The PDK used here is ASAP7 with modified .lib files: the timing, capacitance and power values were changed, while the .lef, .gds and wire RC files are unchanged. All results below are for the modified .lib, and differ from what the original PDK gives.

$ cat src/rtl/final_adder_pkg.sv
// Shared constants, state encodings and the float packing helper for the
// final_adder return path (CORDIC fixed point back to IEEE-754 single).
// Latency: n/a (package). Backpressure: n/a.
package final_adder_pkg;

  localparam int FLT_DATA_WIDTH    = 32;  // only 32 is supported
  localparam int CORDIC_DATA_WIDTH = 22;  // Q2.20 two's complement
  localparam int FRAC_BITS         = 20;
  localparam int FLT_BIAS          = 127;
  localparam int MANT_WIDTH        = 23;
  localparam int CNT_WIDTH         = 5;   // normalisation shifts, max 21

  typedef logic [1:0] state_t;

  // Per-channel part states
  localparam state_t IDLE = 2'b00;
  localparam state_t NORM = 2'b01;
  localparam state_t PACK = 2'b10;
  localparam state_t DONE = 2'b11;
  // Top-level join state shares the NORM encoding
  localparam state_t WAIT = 2'b01;

  // Biased exponent of a magnitude whose MSB is already set (zero shifts).
  localparam int EXP_TOP = FLT_BIAS + (CORDIC_DATA_WIDTH - 1) - FRAC_BITS;

  // Build the float word from a normalised magnitude. Zero maps to +0.0,
  // dropping the sign. The hidden bit is mag[MSB]; the rest fills the
  // mantissa exactly, so no rounding is needed.
  function automatic logic [FLT_DATA_WIDTH-1:0] pack_float(
    input logic                         sign,
    input logic [CORDIC_DATA_WIDTH-1:0] mag,
    input logic [CNT_WIDTH-1:0]         cnt
  );
    logic [7:0] exp;
    exp = 8'(EXP_TOP) - {3'b000, cnt};
    if (mag == '0) begin
      return '0;
    end
    return {sign, exp, mag[CORDIC_DATA_WIDTH-2:0],
            {(MANT_WIDTH - (CORDIC_DATA_WIDTH - 1)){1'b0}}};
  endfunction

endpackage

$ cat src/rtl/fixed_to_float_part.sv
// One-channel Q2.20 to float converter: sign/magnitude, shift-normalise, pack.
// Latency: 3 + shifts enabled cycles from start to done (done is a 1-cycle flag).
// Backpressure: none; start only sampled in IDLE, clk_en low freezes everything.
// Ports: clk, rst (async active-low), clk_en, start, x (fixed in),
//        flt (float out, held until next PACK), done, working (not IDLE).
module fixed_to_float_part
  import final_adder_pkg::*;
(
  input  logic                         clk,
  input  logic                         clk_en,
  input  logic                         rst,
  input  logic                         start,
  input  logic [CORDIC_DATA_WIDTH-1:0] x,
  output logic [FLT_DATA_WIDTH-1:0]    flt,
  output logic                         done,
  output logic                         working
);

  state_t                       state_q, state_d;
  logic                         sign_q, sign_d;
  logic [CORDIC_DATA_WIDTH-1:0] mag_q, mag_d;
  logic [CNT_WIDTH-1:0]         cnt_q, cnt_d;
  logic [FLT_DATA_WIDTH-1:0]    flt_q, flt_d;

  always_comb begin
    state_d = state_q;
    sign_d  = sign_q;
    mag_d   = mag_q;
    cnt_d   = cnt_q;
    flt_d   = flt_q;
    case (state_q)
      IDLE: begin
        if (start) begin
          sign_d  = x[CORDIC_DATA_WIDTH-1];
          // -2^21 negates to itself, which read unsigned is exactly 2^21
          mag_d   = x[CORDIC_DATA_WIDTH-1] ? (~x + CORDIC_DATA_WIDTH'(1)) : x;
          cnt_d   = '0;
          state_d = NORM;
        end
      end
      NORM: begin
        if (mag_q == '0 || mag_q[CORDIC_DATA_WIDTH-1]) begin
          state_d = PACK;
        end else begin
          mag_d = mag_q << 1;
          cnt_d = cnt_q + CNT_WIDTH'(1);
        end
      end
      PACK: begin
        flt_d   = pack_float(sign_q, mag_q, cnt_q);
        state_d = DONE;
      end
      DONE: begin
        state_d = IDLE;
      end
      default: state_d = IDLE;
    endcase
  end

  always_ff @(posedge clk or negedge rst) begin
    if (!rst) begin
      state_q <= IDLE;
      sign_q  <= 1'b0;
      mag_q   <= '0;
      cnt_q   <= '0;
      flt_q   <= '0;
    end else if (clk_en) begin
      state_q <= state_d;
      sign_q  <= sign_d;
      mag_q   <= mag_d;
      cnt_q   <= cnt_d;
      flt_q   <= flt_d;
    end
  end

  assign flt     = flt_q;
  assign done    = (state_q == DONE);
  assign working = (state_q != IDLE);

endmodule

$ cat src/rtl/stage_3_fixed_to_float.sv
// Two-channel fixed-to-float stage: runs two parts in parallel and joins them.
// Latency: 4 + max(shifts_one, shifts_two) enabled cycles (4..25), done 1 cycle.
// Backpressure: start ignored unless IDLE; clk_en low holds all state and outputs.
// Ports: clk, rst (async active-low), clk_en, start, fix_one/fix_two (Q2.20 in),
//        flt_one/flt_two (float out, held until next done), done, working.
module stage_3_fixed_to_float
  import final_adder_pkg::*;
(
  input  logic                         clk,
  input  logic                         rst,
  input  logic                         clk_en,
  input  logic                         start,
  input  logic [CORDIC_DATA_WIDTH-1:0] fix_one,
  input  logic [CORDIC_DATA_WIDTH-1:0] fix_two,
  output logic [FLT_DATA_WIDTH-1:0]    flt_one,
  output logic [FLT_DATA_WIDTH-1:0]    flt_two,
  output logic                         done,
  output logic                         working
);

  state_t                    state_q, state_d;
  logic                      flag_one_q, flag_one_d, flag_two_q, flag_two_d;
  logic [FLT_DATA_WIDTH-1:0] res_one_q, res_one_d, res_two_q, res_two_d;
  logic [FLT_DATA_WIDTH-1:0] flt_one_q, flt_one_d, flt_two_q, flt_two_d;

  logic                      part_start;
  logic                      p_done_one, p_done_two, p_wk_one, p_wk_two;
  logic [FLT_DATA_WIDTH-1:0] p_flt_one, p_flt_two;
  logic                      got_one, got_two;

  // Parts only see start while the join is idle, so a start during the
  // DONE cycle cannot kick off a channel on its own.
  assign part_start = start && (state_q == IDLE) && !p_wk_one && !p_wk_two;

  fixed_to_float_part first (
    .clk     (clk),
    .clk_en  (clk_en),
    .rst     (rst),
    .start   (part_start),
    .x       (fix_one),
    .flt     (p_flt_one),
    .done    (p_done_one),
    .working (p_wk_one)
  );

  fixed_to_float_part second (
    .clk     (clk),
    .clk_en  (clk_en),
    .rst     (rst),
    .start   (part_start),
    .x       (fix_two),
    .flt     (p_flt_two),
    .done    (p_done_two),
    .working (p_wk_two)
  );

  // A channel counts as finished if it finished earlier or finishes now.
  assign got_one = flag_one_q || p_done_one;
  assign got_two = flag_two_q || p_done_two;

  always_comb begin
    state_d    = state_q;
    flag_one_d = flag_one_q;
    flag_two_d = flag_two_q;
    res_one_d  = res_one_q;
    res_two_d  = res_two_q;
    flt_one_d  = flt_one_q;
    flt_two_d  = flt_two_q;
    case (state_q)
      IDLE: begin
        if (part_start) begin
          state_d = WAIT;
        end
      end
      WAIT: begin
        if (p_done_one) begin
          res_one_d  = p_flt_one;
          flag_one_d = 1'b1;
        end
        if (p_done_two) begin
          res_two_d  = p_flt_two;
          flag_two_d = 1'b1;
        end
        if (got_one && got_two) begin
          flt_one_d  = p_done_one ? p_flt_one : res_one_q;
          flt_two_d  = p_done_two ? p_flt_two : res_two_q;
          flag_one_d = 1'b0;
          flag_two_d = 1'b0;
          state_d    = DONE;
        end
      end
      DONE: begin
        state_d = IDLE;
      end
      default: state_d = IDLE;
    endcase
  end

  always_ff @(posedge clk or negedge rst) begin
    if (!rst) begin
      state_q    <= IDLE;
      flag_one_q <= 1'b0;
      flag_two_q <= 1'b0;
      res_one_q  <= '0;
      res_two_q  <= '0;
      flt_one_q  <= '0;
      flt_two_q  <= '0;
    end else if (clk_en) begin
      state_q    <= state_d;
      flag_one_q <= flag_one_d;
      flag_two_q <= flag_two_d;
      res_one_q  <= res_one_d;
      res_two_q  <= res_two_d;
      flt_one_q  <= flt_one_d;
      flt_two_q  <= flt_two_d;
    end
  end

  assign flt_one = flt_one_q;
  assign flt_two = flt_two_q;
  assign done    = (state_q == DONE);
  assign working = (state_q != IDLE);

endmodule

$ cat config.mk
export PLATFORM = asap7
export DESIGN_NAME = stage_3_fixed_to_float
export DESIGN_NICKNAME = d
export VERILOG_FILES = /design/src/rtl/final_adder_pkg.sv /design/src/rtl/fixed_to_float_part.sv /design/src/rtl/stage_3_fixed_to_float.sv
export SDC_FILE = /design/constraint.sdc
export NUM_CORES = 1
export LEC_CHECK = 0
export ABC_AREA = 1
export BC_NLDM_LIB_FILES = /design/modified/asap7sc7p5t_AO_RVT_FF_nldm_211120.lib /design/modified/asap7sc7p5t_INVBUF_RVT_FF_nldm_220122.lib /design/modified/asap7sc7p5t_OA_RVT_FF_nldm_211120.lib /design/modified/asap7sc7p5t_SIMPLE_RVT_FF_nldm_211120.lib /design/modified/asap7sc7p5t_SEQ_RVT_FF_nldm_220123.lib
export BUFFER_PORTS_ARGS = -buffer_cell BUFx2_ASAP7_75t_R
export CORE_MARGIN = 1.2
export CORE_UTILIZATION = 55
export CORNER = BC
export CTS_BUF_LIST = BUFx4_ASAP7_75t_R BUFx8_ASAP7_75t_R
export DETAILED_ROUTE_END_ITERATION = 8
export PLACE_DENSITY_LB_ADDON = 0.1
export SLEW_MARGIN = 20
export SYNTH_ARGS = -nofsm -noshare
export SYNTH_HDL_FRONTEND = slang
export SYNTH_SLANG_ARGS = --single-unit
$ cat constraint.sdc
# times in ps, capacitances in fF
create_clock -name clk -period 325 [get_ports clk]
set_clock_uncertainty 15 [all_clocks]
set_input_delay 32.5 -clock clk [delete_from_list [all_inputs] [get_ports clk]]
set_output_delay 32.5 -clock clk [all_outputs]
set_load 1 [all_outputs]
$ cat asap7_excerpts/config.mk
# From asap7/config.mk (excerpt)
# The design's config.mk overrides what is set with ?=.
export DONT_USE_CELLS          = *x1p*_ASAP7* *xp*_ASAP7*
export DONT_USE_CELLS          += SDF* ICG*
export MIN_ROUTING_LAYER       ?= M2
export MIN_CLK_ROUTING_LAYER   ?= M4
export MAX_ROUTING_LAYER       ?= M7
$ cat asap7_excerpts/tech.lef
# From asap7/lef/asap7_tech_1x_201209.lef (excerpt)
LAYER M1
  TYPE ROUTING ;
  DIRECTION VERTICAL ;
  PITCH 0.036 ;
  WIDTH 0.018 ;
END M1
LAYER M2
  TYPE ROUTING ;
  DIRECTION HORIZONTAL ;
  WIDTH 0.018 ;
  PITCH 0.045 0.036 ;
END M2
LAYER M3
  TYPE ROUTING ;
  DIRECTION VERTICAL ;
  PITCH 0.036 ;
  WIDTH 0.018 ;
END M3
LAYER M4
  TYPE ROUTING ;
  DIRECTION HORIZONTAL ;
  PITCH 0.048 ;
  WIDTH 0.024 ;
END M4
LAYER M5
  TYPE ROUTING ;
  DIRECTION VERTICAL ;
  PITCH 0.048 ;
  WIDTH 0.024 ;
END M5
LAYER M6
  TYPE ROUTING ;
  DIRECTION HORIZONTAL ;
  PITCH 0.064 ;
  WIDTH 0.032 ;
END M6
LAYER M7
  TYPE ROUTING ;
  DIRECTION VERTICAL ;
  PITCH 0.064 ;
  WIDTH 0.032 ;
  TYPE ROUTING ;
  DIRECTION VERTICAL ;
END M7
# From asap7/lef/asap7sc7p5t_28_R_1x_220121a.lef (excerpt)
SITE asap7sc7p5t
  CLASS CORE ;
  SIZE 0.054 BY 0.270 ;
END asap7sc7p5t
$ cat asap7_excerpts/setRC.tcl
# From asap7/setRC.tcl (excerpt)
# kohm/um and fF/um, for estimates until the routed wires are extracted.
set_layer_rc -layer M2 -resistance 4.62311E-02 -capacitance 1.84542E-01
set_layer_rc -layer M3 -resistance 3.63251E-02 -capacitance 1.53955E-01
set_layer_rc -layer M4 -resistance 2.03083E-02 -capacitance 1.89434E-01
set_layer_rc -layer M5 -resistance 1.93005E-02 -capacitance 1.71593E-01
set_layer_rc -layer M6 -resistance 1.18619E-02 -capacitance 1.76146E-01
set_layer_rc -layer M7 -resistance 1.25311E-02 -capacitance 1.47030E-01
set_wire_rc -signal -resistance 3.23151E-02 -capacitance 1.73323E-01
set_wire_rc -clock -resistance 5.13971E-02 -capacitance 1.44549E-01
$ cat asap7_excerpts/modified/cells.lib
/* modified .lib (not the original values) */
/* Excerpt of the modified library that the flow read. Cells: for some kinds of gate, the type with
   the most instances after synthesis (run 1). Some cells of the worst setup path after synthesis
   (run 1) are included. Delay tables are given for some arcs of that path, cut to the rows and
   columns near its slews and loads. Where several tables fit an arc's edges, the slowest sets its
   delay; tables that set no delay on this path are left out. Further tables are examples, with
   their first few index points only. All files have the units and conditions of the first.
   Everything else is left out. */
/* /design/modified/asap7sc7p5t_AO_RVT_FF_nldm_211120.lib (modified) */
library (asap7sc7p5t_AO_RVT_FF_nldm_211120) {
  delay_model : table_lookup;
  capacitive_load_unit (1,ff);
  leakage_power_unit : "1pW";
  time_unit : "1ps";
  voltage_unit : "1V";
  nom_voltage : 0.77;
  lu_table_template (delay_template_7x7_x1) {
    variable_1 : input_net_transition;
    variable_2 : total_output_net_capacitance;
  }
  power_lut_template (power_template_7x7_x1) {
    variable_1 : input_transition_time;
    variable_2 : total_output_net_capacitance;
  }
  cell (AO21x1_ASAP7_75t_R) {
    area : 0.08748;
    leakage_power () {
      value : 75.4539;
    }
    pin (Y) {
      direction : output;
      function : "(A1 * A2) + (B)";
      internal_power () {
        related_pin : "B";
        when : "(!A1 * !A2)";
        rise_power (power_template_7x7_x1) {
          index_1 ("5, 10, 20");
          index_2 ("0.72, 1.44");
          values ( \
            "0.215494, 0.225632", \
            "0.205147, 0.213489", \
            "0.199088, 0.20665" \
          );
        }
      }
    }
    pin (A1) {
      direction : input;
      capacitance : 0.700609;
    }
    pin (A2) {
      direction : input;
      capacitance : 0.716615;
    }
    pin (B) {
      direction : input;
      capacitance : 0.716943;
    }
  }
  cell (AOI21x1_ASAP7_75t_R) {
    area : 0.11664;
    pin (Y) {
      direction : output;
      function : "(!A1 * !B) + (!A2 * !B)";
      timing () {
        related_pin : "B";
        timing_sense : negative_unate;
        timing_type : combinational;
        when : "(A1 * !A2)";
        cell_rise (delay_template_7x7_x1) {
          index_1 ("10, 20, 40, 80");
          index_2 ("5.76, 11.52, 23.04");
          values ( \
            "27.3732, 45.503, 81.6957", \
            "31.3612, 49.382, 85.5529", \
            "39.2694, 57.457, 93.5729", \
            "51.1578, 73.2107, 109.301" \
          );
        }
      }
    }
    pin (A1) {
      direction : input;
      capacitance : 1.40096;
    }
    pin (A2) {
      direction : input;
      capacitance : 1.23144;
    }
    pin (B) {
      direction : input;
      capacitance : 1.40303;
    }
  }
}
/* /design/modified/asap7sc7p5t_INVBUF_RVT_FF_nldm_220122.lib (modified) */
library (asap7sc7p5t_INVBUF_RVT_FF_nldm_211120) {
  lu_table_template (delay_template_7x7_x1) {
    variable_1 : input_net_transition;
    variable_2 : total_output_net_capacitance;
  }
  cell (BUFx2_ASAP7_75t_R) {
    area : 0.0729;
    leakage_power () {
      value : 65.2339;
    }
    pin (Y) {
      direction : output;
      function : "A";
    }
    pin (A) {
      direction : input;
      capacitance : 0.600124;
    }
  }
  cell (BUFx6f_ASAP7_75t_R) {
    area : 0.1458;
    pin (Y) {
      direction : output;
      function : "A";
      timing () {
        related_pin : "A";
        timing_sense : positive_unate;
        timing_type : combinational;
        cell_fall (delay_template_7x7_x1) {
          index_1 ("10, 20, 40");
          index_2 ("2.88, 5.76, 11.52");
          values ( \
            "17.9092, 20.0787, 23.7783", \
            "22.0304, 24.2335, 27.8653", \
            "27.9453, 30.2706, 34.0708" \
          );
        }
      }
    }
    pin (A) {
      direction : input;
      capacitance : 1.38649;
    }
  }
  cell (INVx1_ASAP7_75t_R) {
    area : 0.04374;
    leakage_power () {
      value : 27.3976;
    }
    pin (Y) {
      direction : output;
      function : "!A";
    }
    pin (A) {
      direction : input;
      capacitance : 0.676879;
    }
  }
  cell (INVx5_ASAP7_75t_R) {
    area : 0.10206;
    pin (Y) {
      direction : output;
      function : "!A";
      timing () {
        related_pin : "A";
        timing_sense : negative_unate;
        timing_type : combinational;
        cell_fall (delay_template_7x7_x1) {
          index_1 ("80, 160, 320");
          index_2 ("5.76, 11.52, 23.04");
          values ( \
            "14.7789, 21.6781, 32.2141", \
            "18.2004, 27.4121, 41.5395", \
            "21.2356, 33.7088, 52.6078" \
          );
        }
      }
    }
    pin (A) {
      direction : input;
      capacitance : 3.19614;
    }
  }
}
/* /design/modified/asap7sc7p5t_OA_RVT_FF_nldm_211120.lib (modified) */
library (asap7sc7p5t_OA_RVT_FF_nldm_211120) {
  lu_table_template (delay_template_7x7_x1) {
    variable_1 : input_net_transition;
    variable_2 : total_output_net_capacitance;
  }
  power_lut_template (power_template_7x7_x1) {
    variable_1 : input_transition_time;
    variable_2 : total_output_net_capacitance;
  }
  cell (OAI21x1_ASAP7_75t_R) {
    area : 0.11664;
    leakage_power () {
      value : 77.8384;
    }
    pin (Y) {
      direction : output;
      function : "(!A1 * !A2) + (!B)";
      timing () {
        related_pin : "A2";
        timing_sense : negative_unate;
        timing_type : combinational;
        cell_rise (delay_template_7x7_x1) {
          index_1 ("5, 10, 20, 40");
          index_2 ("0.72, 1.44, 2.88");
          values ( \
            "8.00361, 9.97542, 13.8538", \
            "9.23679, 11.2366, 15.1322", \
            "11.1534, 13.4377, 17.6492", \
            "13.9331, 16.7225, 21.6022" \
          );
        }
      }
      internal_power () {
        related_pin : "B";
        when : "(!A1 * A2)";
        rise_power (power_template_7x7_x1) {
          index_1 ("5, 10");
          index_2 ("0.72, 1.44, 2.88");
          values ( \
            "0.542481, 0.55297, 0.567559", \
            "0.529913, 0.536243, 0.549617" \
          );
        }
      }
    }
    pin (A1) {
      direction : input;
      capacitance : 1.31356;
    }
    pin (A2) {
      direction : input;
      capacitance : 1.14366;
    }
    pin (B) {
      direction : input;
      capacitance : 1.46162;
    }
  }
}
/* /design/modified/asap7sc7p5t_SIMPLE_RVT_FF_nldm_211120.lib (modified) */
library (asap7sc7p5t_SIMPLE_RVT_FF_nldm_250407) {
  lu_table_template (delay_template_7x7) {
    variable_1 : input_net_transition;
    variable_2 : total_output_net_capacitance;
  }
  cell (AND2x4_ASAP7_75t_R) {
    area : 0.1458;
    pin (Y) {
      direction : output;
      function : "(A * B)";
      timing () {
        related_pin : "A";
        timing_sense : positive_unate;
        timing_type : combinational;
        cell_fall (delay_template_7x7) {
          index_1 ("10, 20");
          index_2 ("2.88, 5.76");
          values ( \
            "21.7197, 24.7547", \
            "26.2122, 29.2448" \
          );
        }
      }
    }
    pin (A) {
      direction : input;
      capacitance : 1.09444;
    }
    pin (B) {
      direction : input;
      capacitance : 1.05468;
    }
  }
  cell (AND3x1_ASAP7_75t_R) {
    area : 0.08748;
    cell_leakage_power : 38.0446;
    leakage_power () {
      value : 38.0446;
    }
    pin (Y) {
      direction : output;
      function : "(A * B * C)";
    }
    pin (A) {
      direction : input;
      capacitance : 0.633722;
    }
    pin (B) {
      direction : input;
      capacitance : 0.594074;
    }
    pin (C) {
      direction : input;
      capacitance : 0.626054;
    }
  }
  cell (NAND2x1_ASAP7_75t_R) {
    area : 0.08748;
    cell_leakage_power : 44.5439;
    leakage_power () {
      value : 44.5439;
    }
    pin (Y) {
      direction : output;
      function : "(!A) + (!B)";
    }
    pin (A) {
      direction : input;
      capacitance : 0.992662;
    }
    pin (B) {
      direction : input;
      capacitance : 0.994106;
    }
  }
  cell (NAND3x2_ASAP7_75t_R) {
    area : 0.2916;
    pin (Y) {
      direction : output;
      function : "(!A) + (!B) + (!C)";
      timing () {
        related_pin : "A";
        timing_sense : negative_unate;
        timing_type : combinational;
        cell_fall (delay_template_7x7) {
          index_1 ("10, 20, 40");
          index_2 ("5.76, 11.52, 23.04");
          values ( \
            "17.1265, 25.7655, 42.8531", \
            "21.0255, 30.1063, 47.2422", \
            "26.0451, 37.6101, 56.0201" \
          );
        }
      }
    }
    pin (A) {
      direction : input;
      capacitance : 2.65981;
    }
    pin (B) {
      direction : input;
      capacitance : 2.59526;
    }
    pin (C) {
      direction : input;
      capacitance : 2.40792;
    }
  }
  cell (NOR2x1_ASAP7_75t_R) {
    area : 0.08748;
    cell_leakage_power : 50.9189;
    leakage_power () {
      value : 50.9189;
    }
    pin (Y) {
      direction : output;
      function : "(!A * !B)";
      timing () {
        related_pin : "A";
        timing_sense : negative_unate;
        timing_type : combinational;
        cell_rise (delay_template_7x7) {
          index_1 ("5, 10, 20");
          index_2 ("0.72, 1.44");
          values ( \
            "11.7382, 15.0063", \
            "13.8466, 17.219", \
            "16.5629, 20.5838" \
          );
        }
      }
    }
    pin (A) {
      direction : input;
      capacitance : 1.19838;
    }
    pin (B) {
      direction : input;
      capacitance : 1.21461;
    }
  }
  cell (OR2x2_ASAP7_75t_R) {
    area : 0.08748;
    cell_leakage_power : 119.615;
    leakage_power () {
      value : 119.615;
    }
    pin (Y) {
      direction : output;
      function : "(A) + (B)";
      timing () {
        related_pin : "A";
        timing_sense : positive_unate;
        timing_type : combinational;
        cell_rise (delay_template_7x7) {
          index_1 ("5, 10");
          index_2 ("1.44, 2.88, 5.76");
          values ( \
            "15.2836, 17.8037, 22.2465", \
            "16.9535, 19.4672, 23.9181" \
          );
        }
      }
    }
    pin (A) {
      direction : input;
      capacitance : 0.510966;
    }
    pin (B) {
      direction : input;
      capacitance : 0.509117;
    }
  }
  cell (TIEHIx1_ASAP7_75t_R) {
    area : 0.04374;
    cell_leakage_power : 0.648635;
    leakage_power () {
      value : 0.648635;
    }
    pin (H) {
      direction : output;
      function : "1";
    }
  }
  cell (XOR2x2_ASAP7_75t_R) {
    area : 0.16038;
    cell_leakage_power : 164.029;
    leakage_power () {
      value : 164.029;
    }
    pin (Y) {
      direction : output;
      function : "(A * !B) + (!A * B)";
      timing () {
        related_pin : "A";
        timing_sense : non_unate;
        timing_type : combinational;
        cell_rise (delay_template_7x7) {
          index_1 ("5, 10, 20");
          index_2 ("1.44, 2.88, 5.76");
          values ( \
            "39.1964, 43.5832, 51.0507", \
            "41.6862, 46.08, 53.546", \
            "46.0163, 50.4138, 57.8845" \
          );
        }
      }
    }
    pin (A) {
      direction : input;
      capacitance : 0.91616;
    }
    pin (B) {
      direction : input;
      capacitance : 0.995201;
    }
  }
}
/* /design/modified/asap7sc7p5t_SEQ_RVT_FF_nldm_220123.lib (modified) */
library (asap7sc7p5t_SEQ_RVT_FF_nldm_220123) {
  lu_table_template (delay_template_7x7) {
    variable_1 : input_net_transition;
    variable_2 : total_output_net_capacitance;
  }
  power_lut_template (passive_power_template_7x1) {
    variable_1 : input_transition_time;
  }
  cell (DFFASRHQNx1_ASAP7_75t_R) {
    area : 0.37908;
    leakage_power () {
      value : 173.511;
    }
    pin (QN) {
      direction : output;
      function : "IQN";
      timing () {
        related_pin : "CLK";
        timing_sense : non_unate;
        timing_type : rising_edge;
        cell_fall (delay_template_7x7) {
          index_1 ("5, 10");
          index_2 ("0.72, 1.44");
          values ( \
            "32.8702, 36.3966", \
            "34.2491, 37.7801" \
          );
        }
      }
    }
    pin (CLK) {
      direction : input;
      capacitance : 0.457868;
      internal_power () {
        when : "(!D * !RESETN * !SETN * !QN)";
        rise_power (passive_power_template_7x1) {
          index_1 ("5, 10");
          values ( \
            "0.56865, 0.560422" \
          );
        }
      }
    }
    pin (D) {
      direction : input;
      capacitance : 0.56732;
    }
    pin (RESETN) {
      direction : input;
      capacitance : 0.730647;
    }
    pin (SETN) {
      direction : input;
      capacitance : 1.05966;
    }
    ff (IQN,IQNN) {
      clear : "!SETN";
      clocked_on : "CLK";
      next_state : "!D";
      preset : "!RESETN";
    }
  }
}
# results with the modified .lib
; After elaboration in Yosys (flattened, before gate mapping)
; Index checks and enable logic that the tools add are counted.
[word_totals]
register_bits = 256
input_bits = 48
output_inout_bits = 66
word_cells = 110
[classes]
n_addsub = 6
n_eq_ne = 16
muxes = 34
n_bitwise = 2
n_reduce_logical = 35
[ops]
columns = operator, n
row1 = $mux 32, 6
row2 = $mux 22, 6
row3 = $pmux 22 s2, 2
row4 = $add 22x1->22 const B, 2
row5 = $logic_not 22->1, 2
row6 = $not 22->22, 2
row7 = $reduce_and 3->1, 8
row8 = $pmux 5 s2, 2
row9 = $pmux 2 s4, 2
row10 = $sub 8x5->8 const A, 2
row11 = $mux 5, 3
row12 = $reduce_bool 2->1, 7
row13 = $add 5x1->5 const B, 2
row14 = $eq 2x2->1 const B, 5
row15 = $mux 1, 8
row16 = $mux 2, 4
row17 = $ne 2x1->1 const B, 4
row18 = $ne 2x2->1 const B, 4
row19 = $reduce_and 4->1, 2
row20 = $eq 2x1->1 const B, 3
row21 = $logic_not 2->1, 3
row22 = $reduce_and 2->1, 3
row23 = $logic_and 1x1->1, 4
row24 = $logic_or 1x1->1, 4
row25 = 2 further kinds, 3

; Longest topological paths before layout
; Gate-level depths: netlist (run 1).
[depth]
ltp_word = 6
ltp_mapped = 9
mapped_depth_nobuf = 9

; Hierarchy
; Synthesis (run 1) repeated with hierarchy kept, for this count alone.
[unflattened]
hier_cells = 1684
area_unflattened_um2 = 222.083
[by_module_without_submodules]
columns = mod, instances, cells_each, area_per_inst_um2, seq_area_each_um2
row1 = fixed_to_float_part, 2, 478, 59.136, 22.366
row2 = stage_3_fixed_to_float, 1, 728, 103.810, 50.039

; Worst setup path after synthesis (run 1)
; Ideal clock, no wire load.
[synth_timing]
kind = register to register
startpoint = register second.state_q[1]
endpoint = register second.cnt_q[1]
setup_ps = 13.7
arrival_ps = 256.4
setup_slack_ps = 39.9
path_stages_with_launch = 10
path_buffers = 2
synth_period_minus_slack_ps = 285.1
path_cell_list = DFFASRHQNx1 -> BUFx6f -> AND2x4 -> INVx2 -> AO21x2 -> NAND3x2 -> AOI21x1 -> INVx5 -> BUFx6f -> OAI21x1
[synth_between]
elab_chain_len = 5
elab_cells_between_ends = 10
[synth_rtl]
columns = element, line
row1 = from (decl), fixed_to_float_part.sv:19  ; state_t state_q, state_d;
row2 = from (signal assigned), fixed_to_float_part.sv:68  ; state_q <= state_d;
row3 = $reduce_bool 2->1, fixed_to_float_part.sv:78  ; assign working = (state_q != IDLE);
row4 = $logic_not 1->1, stage_3_fixed_to_float.sv:33  ; assign part_start = start && (state_q == IDLE) && !p_wk_one && !p_wk_two;
row5 = $logic_and 1x1->1, stage_3_fixed_to_float.sv:33
row6 = $ne 2x2->1 (no line), --
row7 = $reduce_and 4->1 (no line), --
row8 = to (signal assigned), fixed_to_float_part.sv:71  ; cnt_q <= cnt_d;
row9 = to (decl), fixed_to_float_part.sv:22  ; logic [CNT_WIDTH-1:0] cnt_q, cnt_d;
; Parallel ways exist; a longest one is shown, timed or not.
; A chain may end at the register's enable or synchronous reset.

; Worst setup path in the final report (run 1)
[layout_timing]
startpoint = register state_q[1]
endpoint = register res_two_q[14]
[layout_between]
elab_chain_len = 2
[layout_rtl]
columns = element, line
row1 = from (decl), stage_3_fixed_to_float.sv:21  ; state_t state_q, state_d;
row2 = from (signal assigned), stage_3_fixed_to_float.sv:109  ; state_q <= state_d;
row3 = $eq 2x1->1, stage_3_fixed_to_float.sv:69  ; case (state_q)
row4 = $reduce_and 2->1 (no line), --
row5 = to (signal assigned), stage_3_fixed_to_float.sv:113  ; res_two_q <= res_two_d;
row6 = to (decl), stage_3_fixed_to_float.sv:23  ; logic [FLT_DATA_WIDTH-1:0] res_one_q, res_one_d, res_two_q, res_two_d;
; Every way passes these cells.

; Use of the excerpt's cells after synthesis (run 1)
[synth_cell_usage]
columns = cell, n, area_um2
row1 = INVx1, 334, 14.609
row2 = AO21x1, 274, 23.970
row3 = DFFASRHQNx1, 250, 94.770
row4 = OAI21x1, 164, 19.129
row5 = NAND2x1, 127, 11.110
row6 = BUFx2, 78, 5.686
row7 = AND3x1, 67, 5.861
row8 = OR2x2, 31, 2.712
row9 = NOR2x1, 19, 1.662
row10 = AOI21x1, 15, 1.750
row11 = XOR2x2, 10, 1.604
row12 = NAND3x2, 2, 0.583
row13 = BUFx6f, 2, 0.292
row14 = AND2x4, 1, 0.146
row15 = INVx5, 1, 0.102
row16 = TIEHIx1, 1, 0.044
row17 = types not in the excerpt (18), 270, 28.110
row18 = all cells, 1646, 212.139

; Worst setup path after synthesis (run 1), arc by arc
; Ideal clock, no wire load.
[synth_path_start]
kind = register to register
launch_clk_at_ps = 0.0
[synth_path_arcs]
columns = cell, pins, edges, input_transition_ps, fanout, load_cap_fF, cell_delay_ps
row1 = DFFASRHQNx1, CLK to QN, rise to fall, 0.0, 1, 1.38, 34.7
row2 = BUFx6f, A to Y, fall to fall, 16.8, 7, 7.60, 24.1
row3 = AND2x4, A to Y, fall to fall, 13.5, 2, 2.03, 22.4
row4 = INVx2, A to Y, fall to rise, 9.4, 3, 1.88, 7.0
row5 = AO21x2, B to Y, rise to rise, 8.4, 2, 3.64, 20.1
row6 = NAND3x2, A to Y, rise to fall, 18.6, 7, 7.79, 23.7
row7 = AOI21x1, B to Y, fall to rise, 36.5, 10, 12.61, 59.5
row8 = INVx5, A to Y, rise to fall, 98.1, 9, 11.77, 23.2
row9 = BUFx6f, A to Y, fall to fall, 31.4, 10, 11.44, 31.4
row10 = OAI21x1, A2 to Y, fall to rise, 18.5, 1, 0.57, 10.4
[synth_capture]
arrival_ps = 256.4
required_time_ps = 296.3
setup_slack_ps = 39.9

# results with the modified .lib
==> results of run 1 <==
==> worst max path at each step <==
| stage | to | depth (start not counted) | slack (ps) | from |
|---|---|---|---|---|
| 3_3_place_gp | flt_one[14]$_DFFE_PN0P_ | 6 | 34 | second.state_q[1]$_DFFE_PN0P_ |
| 6_report | res_two_q[14]$_DFFE_PN0P_ | 8 | 1 | state_q[1]$_DFFE_PN0P_ |
| 5_1_grt | flt_one[21]$_DFFE_PN0P_ | 6 | 2 | second.state_q[1]$_DFFE_PN0P_ |
| 2_1_floorplan | second.cnt_q[1]$_DFFE_PN0P_ | 9 | 40 | second.state_q[1]$_DFFE_PN0P_ |
| 4_1_cts | first.mag_q[21]$_DFFE_PN0P_ | 9 | 16 | first.state_q[0]$_DFFE_PN0P_ |
| 3_5_place_dp | flt_one[16]$_DFFE_PN0P_ | 6 | 28 | second.state_q[1]$_DFFE_PN0P_ |
==> metal layers <==
metal | up-vias | wire, um | GRT usage, %
M7 | - | 0 | 0
M6 | 0 | 0 | 0
M5 | 0 | 99 | 1.97
M4 | 100 | 477 | 2.08
M3 | 936 | 2040 | 20.7
M2 | 8868 | 1840 | 29.6
M1 | 6064 | - | -
==> final cells by class <==
class / instances / area share [%]
clock buffer: 41 / 2.53
multi-input combinational: 967 / 38.0
tie: 250 / 4.35
timing repair buffer: 321 / 9.79
clock inverter: 2 / 0.0464
tap: 144 / 1.67
sequential: 250 / 37.7
inverter: 338 / 5.94
==> cell usage in the layout, fill, tap and decap left out, drive strengths merged, types with 19 or more instances in the layout <==
| cell type | instances |
|---|---|
| OR2 | 31 |
| NAND2 | 127 |
| NOR2 | 19 |
| AO21 | 276 |
| BUF | 362 |
| INV | 340 |
| DFFASRHQN | 250 |
| OA21 | 115 |
| OAI21 | 164 |
| AND2 | 67 |
| TIEHI | 250 |
| OR4 | 25 |
| AND3 | 67 |
==> metrics by stage <==
step	power, mW	hold slack (ps)	setup WS (ps)
finish	8.41	3.27	1.22
global route	8.65	1.55	1.58
CTS	8.41	0.474	15.8
detailed placement	7.39	23.1	27.6
global placement	7.35	22.8	33.6
floorplan	6.86	2.29	39.9
==> cell usage after synthesis <==
cell type and n:
DFFASRHQNx1 250, AO21x2 2, AO21x1 274, INVx5 1
OR4x1 25, INVx2 1, AOI21x1 15, NAND3x2 2
INVx1 334, BUFx6f 2, NAND2x1 127, BUFx3 8
AO22x1 13, XOR2x2 10, AND2x4 1, AO32x1 2
NAND3x1 6, AND2x2 66, BUFx4f 2, TIEHIx1 1
OA21x2 115, BUFx2 78, OA31x2 1, INVx3 2
OR2x2 31, AOI22x1 2, OR5x1 4, XNOR2x2 2
AND3x1 67, OR3x1 5, AOI211x1 1, OAI22x1 13
NOR2x1 19, OAI21x1 164
==> worst max-delay path: stages (launching register included) <==
cell and delay, ps:
DFFASRHQNx1 48, INVx1 19, OR2x2 19, INVx1 12
NAND2x2 18, INVx2 10, BUFx6f 31, AND2x2 59
AO21x1 22
==> power breakdown <==
| group | internal [mW] | switching, mW | total [mW] |
|---|---|---|---|
| Sequential | 3.13 | 0.269 | 3.40 |
| Combinational | 2.16 | 1.92 | 4.08 |
| Clock | 0.560 | 0.369 | 0.929 |
==> logic make-up after synthesis <==
group	share of synthesized area, %
and+or+nand+nor	15.2
AOI/OAI and AO/OA	28.9
DFF	44.7
xor gates and xnor gates	0.907
other	0.0206
buffers and inverters	10.3
==> registers in the layout, indices dropped and copies added, names as in the netlist <==
name,cells
flag_two_q,1
first.sign_q,1
res_two_q,32
res_one_q,32
first.state_q,2
flt_one,32
second.sign_q,1
second.state_q,2
first.cnt_q,5
flt_two,32
second.flt,29
second.cnt_q,5
second.mag_q,22
flag_one_q,1
first.mag_q,22
state_q,2
first.flt,29
==> timing repair <==
| action | 4_1_cts | 5_1_grt |
|---|---|---|
| hold endpoints to repair | 170 | 0 |
| setup endpoints to repair | 0 | 1 |
| hold buffers | 170 | 0 |
==> results.md, run 1 <==
- Setup slack, reg-to-reg: 1 ps
- Die area: 486 sq um
- Pwr dens: 33400 nW/um^2
- Vias/cell: 6.90
- Crit path arrival time: 406 ps
- P&R area growth vs syn: 18.6%
- Footprint of the multi-input gates: approximately 96 sq um
- # placed instances: 2100
- Total negative slack: 0 ps
- CTS root buffer: BUFx4
- Vias in the first global route: 14200
- Peak supply drop: between 9000 and 10000 uV
- Synth cell types: 34
- Number of iterations in the first detailed-routing pass: 4
- Std-Cell Rows: 72
- Starting DRC count in detailed routing: ~320
- Synthesis Warnings: 1
- Critical path data required time: 407 ps
- Tightest Pin Transition: 223 ps
- Slew HR: 30.2%
- Final layout net count: 2202
- Top post-synthesis cells by area: DFFASRHQNx1, AO21x1, OAI21x1
- GRT Total Usage: ~11%
- TritonCTS Buffers: 26
- R2r endpoint: res_two_q[14]$_DFFE_PN0P_
- Final estimated routing congestion in global placement: 0.572
- Detailed Place HPWL: just over 3000 um
- Top-area cell type share of the netlist area: 44.7%
- Final Util: 66.2%
- Post-CTS Setup Bufs: 0
- First-pass GRT wire length: approximately 7000 um
- Core area: approximately 380 sq um
- RSZ-0062 raised after global routing: false
- Die W: roughly 22 um
- Post-DP Area: 232 sq um
- Synthesized area: 212 sq um
- Final Hold Viols: 0
- Die height: 22.0 um
- Status: finished, final reports clean
- N_diodes: 0
- R2R cell count: 8
- Minimum clock period: roughly 320 ps
- WL per Instance: 1.93 um
- CP Capture Type: register
- Reg area: 94.8 sq um
- Initial Util: 55.8%
- Critical setup path kind: reg2reg
- Final Non-Filler Cells: 2313
- Finished Cell Area: 252 sq um
- Leak: 97.9 nW
- DRC viols: 0
- Worst Path Max Fanout: 120
- Antenna Nets Post-Route: 0
- Clock transition at path regs: 17 ps
- Congestion Overflow GR: 0
- H-tree depth: 1
- CP Launch Type: register
- Max clock buf depth: 3
- I/O pins: 114
- Gate Count Post-Synth: 1646
- Max cap viols: 0
- PortBufs: 113
- FF-to-FF Start: state_q[1]$_DFFE_PN0P_
- Fin. max-slew vios: 0
- Total number of vias: 16000
- Largest net degree at the start of global routing: approximately 120
- Clock latency on the worst-skew pair: between 100 and 150 ps
- Final Setup Violations: 0
- Crit share post-route: 99.6%
- Filler Cell Count: 2092
- #FFs+latches synth: 250
- Register area share after synthesis: approximately 45%
- Synth Area per Inst: 0.129 sq um
- Hold WC Path Type: in2async
- Number of clock sinks: 250
- TritonCTS clock tree: built
- Final wirelength: 4460 um
- Peak Freq: 3090 MHz
- Proportion of layout cells with a drive suffix above 1: between 20% and 30%
- Area leader, netlist: DFFASRHQNx1
No activity file was read; power rests on OpenSTA's default activity.
==> run 2: changes to the inputs <==
Settings changed: PLACE_DENSITY set to 0.84, PLACE_DENSITY_LB_ADDON 0.1 to unset.
# results with the modified .lib
==> results.md, run 2 (synthesis results as in run 1) <==
- Status: complete, but fails checks
- Failing checks: setup timing
- Filler Cell Count: 1871 (-11%)
- Pwr dens: 33400 nW/um^2 (about the same)
- Worst setup endpoint: res_one_q[13]$_DFFE_PN0P_
- Post-CTS Setup Bufs: 0 (unchanged)
- Std-Cell Rows: 72 (unchanged)
- FF-to-FF Start: state_q[1]$_DFFE_PN0P_
- I/O pins: 114 (unchanged)
- Total number of vias: 16000 (+0.088%)
- Clock latency on the worst-skew pair: 102 ps (-2 ps)
- Hold WC Path Type: in2reg
- Max clock buf depth: 3 (unchanged)
- Final Util: 66.0% (-0.21 points)
- CP Launch Type: register
- Setup crit start: state_q[1]$_DFFE_PN0P_
- Final setup margin: -8.98 ps (-10.2 ps)
- WL per Instance: 1.99 um (+3.2%)
- Core area: 380 sq um (unchanged)
- Minimum clock period: 334 ps (+10.2 ps)
- Most common cell after layout, fill and taps aside: INVx1
- TritonCTS clock tree: built
- Finished Cell Area: 251 sq um (-0.32%)
- Worst Path Max Fanout: 120 (unchanged)
- Footprint of the multi-input gates: 95.6 sq um (unchanged)
- Critical path buffers and inverters: 4 (unchanged)
- Final layout net count: 2192 (-0.45%)
- Number of iterations in the first detailed-routing pass: 4 (unchanged)
- Crit share post-route: 103% (+3.1 points)
- Number of clock sinks: 250 (unchanged)
- TritonCTS Buffers: 24 (-7.7%)
- H-tree depth: 1 (unchanged)
- CTS root buffer: BUFx4
- Vias in the first global route: 14700 (+3.6%)
- Leak: 98.0 nW (about the same)
- Congestion Overflow GR: 0 (unchanged)
- Family with the most delay on the worst path: simple AND/OR/NAND/NOR gates
- PortBufs: 113 (unchanged)
- Final Hold Viols: 0 (unchanged)
- Setup slack, reg-to-reg: -9 ps (-10 ps)
- Total power: 8.38 mW (-0.36%)
- GRT Total Usage: 11.3% (+0.28 points)
- CP Cell Sequence: INVx1 > OR2x2 > INVx1 > NAND2x2 > INVx2 > BUFx6f > AND2x2 > AO21x1
- Final estimated routing congestion in global placement: 0.567 (-0.80%)
- Starting DRC count in detailed routing: 363 (+15%)
- Comb pwr share: 48.8% (+0.3 points)
- Commonest non-fill, non-tap cells in the layout: INVx1, AO21x1, BUFx2
- Tightest Pin Transition: 250 ps (+26.3 ps)
- CP most frequent cell: INVx1
- Peak Freq: 2990 MHz (-3.1%)
- Die height: 22.0 um (unchanged)
- Fin. max-slew vios: 0 (unchanged)
- Crit path depth: 8 (unchanged)
- Proportion of layout cells with a drive suffix above 1: 27.3% (-0.45 points)
- Crit path arrival time: 414 ps (+8 ps)
- Max cap viols: 0 (unchanged)
- Reg area: 94.8 sq um (unchanged)
- Die W: 22.0 um (unchanged)
- P&R area growth vs syn: 18.2%
- Crit-path slowest cell: AND2x2
- Antenna Nets Post-Route: 0 (unchanged)
- Final Setup Violations: 38 (+38)
- Net Sw Frac: 30.6% (+0.26 points)
- DRC viols: 0 (unchanged)
- Post-DP Area: 233 sq um (+0.29%)
- CP peak stage delay: 61 ps (+2 ps)
- Sw power: 2.57 mW (+0.49%)
- Final wirelength: 4580 um (+2.7%)
- R2R cell count: 8 (unchanged)
- Clock Power Share: 10.5% (-0.6 points)
- Detailed Place HPWL: 3220 um (+5.4%)
- RSZ-0062 raised after global routing: false
- Pre-CTS setup slack: 31.0 ps (+3.40 ps)
- N_diodes: 0 (unchanged)
- First-pass GRT wire length: 7390 um (+3.6%)
- Internal: 5.81 mW (-0.73%)
- Slew HR: 22.0% (-8.2 points)
- Largest net degree at the start of global routing: 121 (unchanged)
- R2r endpoint: res_one_q[13]$_DFFE_PN0P_
- Critical setup path kind: reg2reg
- Peak supply drop: 9430 uV (-3.2%)
- Initial Util: 55.8% (unchanged)
- Die area: 486 sq um (unchanged)
- Vias/cell: 6.95 (+0.61%)
- Hold path start: fix_one[7]
- Critical path data required time: 405 ps (-2 ps)
- CP Capture Type: register
- Clock transition at path regs: 17 ps (about the same)
- Sequential share of power: 40.6% (+0.2 points)
-- run 2: changes by cell type in the layout (fill, tap and decap cells not counted), sizes merged --
cell,change
INV,-1
BUF,-11
-- run 2: power by group through the flow --
stage,combinational (mW),clock [mW],sequential [mW]
3_3_place_gp,3.89,0,3.45
6_report,4.09,0.882,3.40
4_1_cts,4.08,0.883,3.40
3_5_place_dp,3.94,0,3.46
5_1_grt,4.26,0.919,3.43
2_1_floorplan,3.45,0,3.41
-- run 2: layout make-up --
class / count / area share [%]
well taps: 144 / 1.67
flip-flops and latches: 250 / 37.8
multi-input cells: 967 / 38.1
inverters: 338 / 5.96
clock inverters: 1 / 0.0291
repair buffers: 313 / 9.70
tie cells: 250 / 4.36
clock buffers: 38 / 2.36
-- run 2: metrics by stage --
stage          setup TNS (ps)  hold WS (ps)  instances
2_1_floorplan               0          2.29       1895
3_3_place_gp                0          22.8       2105
3_5_place_dp                0          23.6       2105
4_1_cts                     0         0.414       2301
5_1_grt                     0          1.04       2301
6_report                 -128          5.13       2301
-- run 2: layer usage --
layer	routed length [um]	GRT usage, %	vias up	share of wire (%)
M5	87	1.72	0	1.9
M6	0	0	0	0
M7	0	0	-	0
M4	642	2.40	107	14
M2	1670	29.1	8614	36
M3	2180	22.3	1219	48
M1	-	-	6042	-
-- run 2: repair_timing --
item                                   in CTS  in global routing
hold buffers                              157                  0
endpoints found under the hold margin     158                  0
setup endpoints to repair                   0                  0
-- run 2: how the worst min path moves through the flow --
stage / depth (start not counted) / end
global route: 7 / second.mag_q[14]$_DFFE_PN0P_
finish: 7 / first.mag_q[7]$_DFFE_PN0P_
global placement: 1 / first.mag_q[7]$_DFFE_PN0P_
CTS: 7 / first.mag_q[7]$_DFFE_PN0P_
floorplan: 0 / first.cnt_q[0]$_DFFE_PN0P_
detailed placement: 1 / first.flt[27]$_DFFE_PN0P_
-- run 2: tightest hold or removal path: stages --
cell and delay [ps]:
BUFx2 14, BUFx2 20, BUFx2 21, NOR2x1 15
OAI22x1 8, NAND2x1 14, OAI21x1 7
==> run 3: changes to the inputs <==
==> constraint.sdc (replaced) <==
# times in ps, capacitances in fF
create_clock -name clk -period 325 [get_ports clk]
set_clock_uncertainty 15 [all_clocks]
set_input_delay 65 -clock clk [delete_from_list [all_inputs] [get_ports clk]]
set_output_delay 65 -clock clk [all_outputs]
set_load 1 [all_outputs]
# results with the modified .lib
==> results.md, run 3 (synthesis results as in run 1) <==
- Status: finished, final reports clean
- Starting DRC count in detailed routing: 376 (+3.6%)
- R2R cell count: 8 (unchanged)
- GRT Total Usage: 10.9% (-0.39 points)
- I/O pins: 114 (unchanged)
- Total number of vias: 15600 (-2.6%)
- Final hold slack: 5.92 ps (+0.788 ps)
- Max clock buf depth: 3 (unchanged)
- Worst Path Max Fanout: 120 (unchanged)
- Die W: 22.0 um (unchanged)
- Most common cell after layout, fill and taps aside: INVx1
- Pwr dens: 34000 nW/um^2 (+1.9%)
- Final Setup Violations: 0 (-100%)
- Clock latency on the worst-skew pair: 102 ps (about the same)
- Final setup margin: 2.47 ps (+11.4 ps)
- TritonCTS clock tree: built
- WL per Instance: 2.00 um (+0.50%)
- Pre-CTS setup slack: 19.6 ps (-11.4 ps)
- CTS resizes: 0
- Final Util: 64.1% (-1.9 points)
- # placed instances: 2103 (-0.095%)
- Tightest Pin Transition: 216 ps (-33.8 ps)
- Number of iterations in the first detailed-routing pass: 4 (unchanged)
- P&R area growth vs syn: 14.8%
- Peak Freq: 3100 MHz (+3.5%)
- Commonest non-fill, non-tap cells in the layout: INVx1, AO21x1, DFFASRHQNx1, TIEHIx1, OAI21x1
- CTS root buffer: BUFx4
- PortBufs: 113 (unchanged)
- Final wirelength: 4400 um (-4.0%)
- Antenna Nets Post-Route: 0 (unchanged)
- Clock transition at path regs: 17 ps (about the same)
- Initial Util: 55.8% (unchanged)
- Proportion of layout cells with a drive suffix above 1: 23.6% (-3.6 points)
- Cells on Worst Hold Path: 6 (-1)
- Post-CTS Setup Bufs: 0 (unchanged)
- Final estimated routing congestion in global placement: 0.563 (-0.79%)
- Largest net degree at the start of global routing: 121 (unchanged)
- Core area: 380 sq um (unchanged)
- Hold WC Path Type: in2reg
- Congestion Overflow GR: 0 (unchanged)
- Leak: 94.7 nW (-3.4%)
- Die height: 22.0 um (unchanged)
- Std-Cell Rows: 72 (unchanged)
- Critical setup path kind: reg2reg
- Detailed Place HPWL: 3220 um (about the same)
- Final Hold Viols: 0 (unchanged)
- Number of clock sinks: 250 (unchanged)
- CP Capture Type: register
- Peak supply drop: 9920 uV (+5.3%)
- First-pass GRT wire length: 7080 um (-4.2%)
- RSZ-0062 raised after global routing: false
- Final layout net count: 2085 (-4.9%)
- CP Launch Type: register
- TritonCTS Buffers: 25 (+4.2%)
- Critical path data required time: 402 ps (-3 ps)
- Max cap viols: 0 (unchanged)
- Die area: 486 sq um (unchanged)
- Vias in the first global route: 13900 (-5.1%)
- H-tree depth: 1 (unchanged)
- Slew HR: 32.5% (+11 points)
- Crit share post-route: 99.2% (-3.5 points)
- Crit path arrival time: 400 ps (-15 ps)
- N_diodes: 0 (unchanged)
- Vias/cell: 7.08 (+1.9%)
- Total negative slack: 0 ps (+128 ps)
- Fin. max-slew vios: 0 (unchanged)
- Final Non-Filler Cells: 2199 (-4.4%)
- DRC viols: 0 (unchanged)
- Minimum clock period: 323 ps (-11.4 ps)
-- run 3: final timing paths --
check | from | to | slack (ps)
setup reg to reg | state_q[1]$_DFFE_PN0P_ | res_one_q[20]$_DFFE_PN0P_ | 2
setup / recovery | state_q[1]$_DFFE_PN0P_ | res_one_q[20]$_DFFE_PN0P_ | 2
min in group asynchronous | rst | flt_two[19]$_DFFE_PN0P_ | 13
hold / removal | fix_one[15] | first.mag_q[15]$_DFFE_PN0P_ | 6
hold reg to reg | first.mag_q[7]$_DFFE_PN0P_ | first.mag_q[7]$_DFFE_PN0P_ | 23
max in group asynchronous | rst | second.mag_q[6]$_DFFE_PN0P_ | 181
-- run 3: final cells by class --
class / instances / area, sq um
inverters: 338 / 14.9
multi-input cells: 967 / 95.6
clock buffers: 40 / 6.05
fillers: 1952 / 136
tie cells: 250 / 10.9
clock inverters: 5 / 0.306
repair buffers: 205 / 16.9
well taps: 144 / 4.20
flip-flops and latches: 250 / 94.8
-- run 3: what timing repair did --
action / CTS / global route
endpoints found under the hold margin: 91 / 2
setup endpoints to repair: 0 / 0
hold buffers: 47 / 2
-- run 3: power by group --
part / switching [mW] / total, mW / leakage, nW / internal (mW)
Combinational: 1.90 / 3.98 / 65.1 / 2.08
Clock: 0.373 / 0.906 / 3.97 / 0.533
Sequential: 0.277 / 3.41 / 25.5 / 3.13
-- run 3: worst max-delay path, stage by stage, from the launching register on --
cell         delay [ps]
DFFASRHQNx1          48
INVx1                20
OR2x2                19
INVx1                13
NAND2x2              18
INVx2                10
BUFx6f               33
AND2x2               58
AO21x1               21
-- run 3: per-stage QoR --
stage               instance area (sq um)  power [mW]
finish                                244        8.29
global route                          244        8.52
CTS                                   243        8.29
detailed placement                    233        7.40
global placement                      233        7.34
floorplan                             223        6.86
-- run 3: layer usage --
layer	wire [um]	vias up	share of wire [%]	GRT usage [%]
M7	0	-	0	0
M6	0	0	0	0
M5	89	0	2.0	1.82
M4	599	89	14	2.32
M3	2030	1218	46	20.5
M2	1680	8430	38	29.1
M1	-	5833	-	-
